==> src/rtl/pipe_regfile.sv <==
// pipe_regfile: parametrised GPR file with two combinational read ports,
// two synchronous write ports (A = ALU writeback, B = load writeback) and a
// per-register busy scoreboard used by the pipeline controller for RAW
// hazard detection. Port B has priority when both ports hit one register.
// Optional feature macro: PIPE_REGFILE_BYPASS_EN (write-to-read forwarding
// of data and busy-clear into the same cycle).
// There is no handshake: every input is sampled on each rising clock edge,
// and the enables qualify it.
module pipe_regfile #(
    parameter int DATA_W   = 32,
    parameter int ADDR_W   = 5,
    parameter int ZERO_REG = 1
) (
    input  logic              clk,
    input  logic              rst,
    input  logic [ADDR_W-1:0] ra1,
    input  logic [ADDR_W-1:0] ra2,
    output logic [DATA_W-1:0] rd1,
    output logic [DATA_W-1:0] rd2,
    output logic              busy1,
    output logic              busy2,
    input  logic              wa_en,
    input  logic [ADDR_W-1:0] wa_addr,
    input  logic [DATA_W-1:0] wa_data,
    input  logic              wb_en,
    input  logic [ADDR_W-1:0] wb_addr,
    input  logic [DATA_W-1:0] wb_data,
    input  logic              iss_en,
    input  logic [ADDR_W-1:0] iss_addr,
    output logic [ADDR_W:0]   busy_cnt
);

    localparam int NREG = 1 << ADDR_W;

    logic [DATA_W-1:0] regs_q [NREG];
    logic [DATA_W-1:0] regs_d [NREG];
    logic [NREG-1:0]   sb_q;
    logic [NREG-1:0]   sb_d;
    logic [ADDR_W:0]   cnt_q;
    logic [ADDR_W:0]   cnt_d;
    logic              wa_ok;
    logic              wb_ok;

    // Hard-wired zero register: only when enabled by parameter.
    function automatic logic is_zero(input logic [ADDR_W-1:0] a);
        return (ZERO_REG != 0) && (a == '0);
    endfunction

    // A write is effective unless it targets the hard-wired zero register.
    always_comb begin
        wa_ok = wa_en && !is_zero(wa_addr);
        wb_ok = wb_en && !is_zero(wb_addr);
    end

    // Read data for one port, with optional same-cycle forwarding (B over A).
    function automatic logic [DATA_W-1:0] read_data(input logic [ADDR_W-1:0] ra);
        logic [DATA_W-1:0] v;
        v = regs_q[ra];
`ifdef PIPE_REGFILE_BYPASS_EN
        if (wa_ok && (wa_addr == ra)) v = wa_data;
        if (wb_ok && (wb_addr == ra)) v = wb_data;
`endif
        if (is_zero(ra)) v = '0;
        return v;
    endfunction

    // Busy bit for one port; with forwarding, a completing write hides the
    // bit unless a new producer is issued to the same register this cycle.
    function automatic logic read_busy(input logic [ADDR_W-1:0] ra);
        logic b;
        b = sb_q[ra];
`ifdef PIPE_REGFILE_BYPASS_EN
        if (((wa_en && (wa_addr == ra)) || (wb_en && (wb_addr == ra))) &&
            !(iss_en && (iss_addr == ra)))
            b = 1'b0;
`endif
        if (is_zero(ra)) b = 1'b0;
        return b;
    endfunction

    // Next-state storage: port A first so port B overrides on a collision.
    always_comb begin
        regs_d = regs_q;
        if (wa_ok) regs_d[wa_addr] = wa_data;
        if (wb_ok) regs_d[wb_addr] = wb_data;
    end

    // Next-state scoreboard: completions clear, then issue sets (set wins).
    always_comb begin
        sb_d = sb_q;
        if (wa_en)  sb_d[wa_addr]  = 1'b0;
        if (wb_en)  sb_d[wb_addr]  = 1'b0;
        if (iss_en) sb_d[iss_addr] = 1'b1;
        if (ZERO_REG != 0) sb_d[0] = 1'b0;
    end

    // Popcount of the next scoreboard so busy_cnt lines up with the bits.
    always_comb begin
        cnt_d = '0;
        for (int i = 0; i < NREG; i++) begin
            cnt_d = cnt_d + (ADDR_W+1)'(sb_d[i]);
        end
    end

    // Storage flops, cleared asynchronously by reset.
    always_ff @(posedge clk or posedge rst) begin
        if (rst) begin
            for (int i = 0; i < NREG; i++) begin
                regs_q[i] <= '0;
            end
        end else begin
            regs_q <= regs_d;
        end
    end

    // Scoreboard and busy counter registers.
    always_ff @(posedge clk or posedge rst) begin
        if (rst) begin
            sb_q  <= '0;
            cnt_q <= '0;
        end else begin
            sb_q  <= sb_d;
            cnt_q <= cnt_d;
        end
    end

    // Read ports; forced to zero while reset is held so forwarding is masked.
    always_comb begin
        rd1   = '0;
        rd2   = '0;
        busy1 = 1'b0;
        busy2 = 1'b0;
        if (!rst) begin
            rd1   = read_data(ra1);
            rd2   = read_data(ra2);
            busy1 = read_busy(ra1);
            busy2 = read_busy(ra2);
        end
    end

    assign busy_cnt = cnt_q;

endmodule

==> config.mk <==
export PLATFORM = asap7
export DESIGN_NAME = pipe_regfile
export DESIGN_NICKNAME = d
export VERILOG_FILES = /design/src/rtl/pipe_regfile.sv
export SDC_FILE = /design/constraint.sdc
export NUM_CORES = 2
export LEC_CHECK = 0
export ABC_CLOCK_PERIOD_IN_PS = 11860
export BUFFER_PORTS_ARGS = -buffer_cell BUFx4_ASAP7_75t_R
export CORE_MARGIN = 1
export CORE_UTILIZATION = 60
export CORNER = WC
export DETAILED_ROUTE_END_ITERATION = 16
export PLACE_DENSITY = 0.79
export SETUP_SLACK_MARGIN = 30.0
export SYNTH_ARGS = -nofsm -noshare
export SYNTH_HDL_FRONTEND = slang
export SYNTH_SLANG_ARGS = --single-unit
export TNS_END_PERCENT = 30
==> constraint.sdc <==
# times in ps, capacitances in fF
create_clock -name clk -period 11860 [get_ports clk]
set_input_delay 593 -clock clk [delete_from_list [all_inputs] [get_ports clk]]
set_output_delay 593 -clock clk [all_outputs]
set_load 2 [all_outputs]
==> results by group <==
Run status
  • Status: finished with violations
  • Failing checks: slew limit

Placed design
  • Port bufs: 164
  • Gpl congestion: between 0.6 and 0.7
  • Dpl cells: 9409
  • Hpwl dp: approximately 27000 um
  • Placed standard-cell area: approximately 0.0011 mm2

GRT
  • Largest net degree at the start of global routing: 93
  • Vias in the first global route: between 80000 and 90000
  • Global Route Usage Sum: between 20% and 30%
  • First-pass GRT wire length: 59500 um
  • Grt ovf: 0

Cells and area
  • Layout Cells excl Fill: 9518
  • Fin area: ~0.0012 mm2
  • Leading cell type in the layout, fill and taps excluded: NAND2x1
  • Most frequent cells in the layout: NAND2x1, OA211x2, DFFASRHQNx1, TIEHIx1, OA21x2
  • Final-stage net count: approximately 9200
  • Syn-to-layout area delta: 4.22%
  • # diodes: 0
  • Share of layout cells above drive strength 1: between 20 and 30%

Timing
  • Endpoints failing hold: 0
  • Max Freq: 458 MHz
  • Fin crit share: between 10% and 20%
  • Worst-Margin Slew: approximately 330 ps
  • Unrepaired setup endpoints after global routing: no
  • Period minus WS final: approximately 2200 ps
  • Max_slew headroom: -2.18%
  • Final setup fails: 0
  • Fin. max-slew vios: 32
  • Setup Skew: 11.1 ps
  • Setup TNS: 0 ps

Die
  • DIE AREA: 0.00206 mm2
  • Initial Util: 60.3%
  • I/O pins: 166
  • Die Wd: between 40 and 50 um
  • Cell row count: 160
  • Placeable Area: 0.00187 mm2
  • Die height: ~45 um

Setup path
  • Worst R2R Path Depth: 21
  • Critical R2R Capture: busy_cnt[3]
  • CP startpoint kind: input port
  • R2R Setup Slk: between 10000 and 15000 ps
  • Critical path class: in -> out
  • WP data arrival: between 1500 and 2000 ps
  • R2R Path Start: sb_q[2]
  • Crit Path Max Fanout: between 90 and 100
  • Crit end category: output port
  • Required time of the critical path: 11267 ps

Clocking
  • Cts bufs inserted: 61
  • Max clock buf depth: 3
  • Hold Buf Count CTS: 0
  • CTS H-tree depth: 2
  • Resized Gates After CTS: 0
  • Clk slew on worst S/H paths: roughly 21 ps
  • Clock sinks: 1028
  • CTS tree: done
  • Latest clock arrival within the worst-skew pair: ~140 ps
  • CTS Root Cell: BUFx16f
  • Setup Buffers After CTS: 0

Drt
  • DRC Markers: 0
  • Via Count: between 100k and 150k
  • Wire length per cell: 4.71 um
  • WL final: roughly 45000 um
  • Initial drt markers: about 5200
  • Initial DRT Pass Iterations: 8
  • Final antenna-violating net count: 0
  • Vias per cell: 10.8

Pwr
  • Pwr per Cell Area: ~300 mW/mm2
  • Internal power: roughly 0.00023 W
  • Max IR drop VDD: ~530 uV
  • Switching part of the total power: about a third
  • Clk pwr share: about 22%
  • Total net switching power: 0.000118 W
  • Comb power frac: 41.9%
  • Leak: between 10000 and 15000 nW
  • Flop pwr share: 36.0%

Synthesis
  • Synth warnings: 1
  • Mapped cell area: between 0.001 and 0.0015 mm2
  • Post-synth ARST share: 100%
  • Synth Area per Inst: between 0.1 and 0.15 um2
  • Yosys cell types: between 40 and 50
  • Post-synthesis sequential area ratio: between 30% and 40%
  • Cells after synthesis: approximately 8600
  • Main flop type after synthesis: DFFASRHQNx1
  • Synth area leader: DFFASRHQNx1
  • Top-area cell type share of the netlist area: 34.5%
  • Top post-synthesis cells by area: DFFASRHQNx1, OA211x2, NAND2x1, AO221x1, OA21x2
  • Yosys reg bits: around 1000

Worst hold path
  • Hold crit path type: reg -> reg
  • Worst hold start: regs_q[199]
  • Hold Path Sink: regs_q[199]
  • Hold depth: 1

Run
  • Max_cap viols: 0
## power groups by stage
stage | Sequential, W | Clock [W] | Combinational, W
after floorplan | 0.000131 | 0 | 0.000130
after global placement | 0.000128 | 0 | 0.000142
after detailed placement | 0.000128 | 0 | 0.000144
after CTS | 0.000127 | 0.0000766 | 0.000145
after global routing | 0.000128 | 0.0000792 | 0.000152
final | 0.000128 | 0.0000781 | 0.000148
## cell families (layout without fill, tap and decap cells)
kind of cell    Yosys count  count (layout)  synth area share [%]
flops                  1028            1028                  34.5
other cells               2            1029               0.00775
compound gates         3456            3456                  36.8
simple gates           2279            2279                  18.0
buf+inv                1813            1294                  10.2
xor+xnor                  5               5                0.0711
fa+ha+maj                26              26                 0.457
## registers in the layout, summed over array words and instances, names as in the netlist
name      cells
busy_cnt      5
regs_q      992
sb_q         31
## cells in the mapped netlist (81+ instances only)
library cell  number
AND2x2            92
AND3x1           220
AO21x1           350
AO221x1          616
AO222x2          156
AOI21x1          405
BUFx2            809
BUFx3            171
DFFASRHQNx1     1028
INVx1            777
NAND2x1         1168
NOR2x1           597
OA211x2         1051
OA21x2           791
OR4x1             81
## critical path, stage by stage
cell	delay [ps]
BUFx12	43
BUFx6f	111
BUFx5	151
BUFx5	152
BUFx5	126
NAND2x1	25
OA211x2	60
OA21x2	40
OR4x1	68
AND3x1	40
BUFx4	49
## layer usage
metal	GRT usage (%)	vias to the layer above	wire length [um]
M1	-	30752	-
M2	48.9	53460	9570
M3	45.6	15674	19300
M4	17.9	2800	12000
M5	10.7	376	3480
M6	1.06	18	521
M7	0.126	-	34
## how the worst max path moves through the flow
stage / startpoint / to / slack [ps]
after floorplan: rst / rd2[0] / 4696
after global placement: wa_addr[0] / busy_cnt[3] / 9747
after detailed placement: ra2[1] / rd2[27] / 9742
after CTS: ra2[1] / rd2[27] / 9742
after global routing: ra2[1] / rd2[27] / 9680
final: ra2[1] / rd2[27] / 9676
## area by class of cell
| class | instances | area [um2] |
|---|---|---|
| clock inverter | 20 | 1.79 |
| fill | 9554 | 695 |
| sequential | 1028 | 390 |
| tap | 401 | 11.7 |
| timing repair buffer | 405 | 39.3 |
| clock buffer | 89 | 30.6 |
| inverter | 780 | 34.4 |
| multi-input combinational | 5766 | 624 |
| tie | 1029 | 45.0 |
## metrics by stage
stage	hold WS (ps)	utilization [%]	total power (W)	setup slack, ps
final	83.0	62.9	0.000354	9676
after global routing	85.6	62.9	0.000360	9680
after CTS	83.7	62.9	0.000349	9742
after detailed placement	83.7	61.1	0.000272	9742
after global placement	83.2	61.1	0.000270	9747
after floorplan	80.7	-	0.000261	4696
Note: power is estimated with default switching activity, not from simulation.
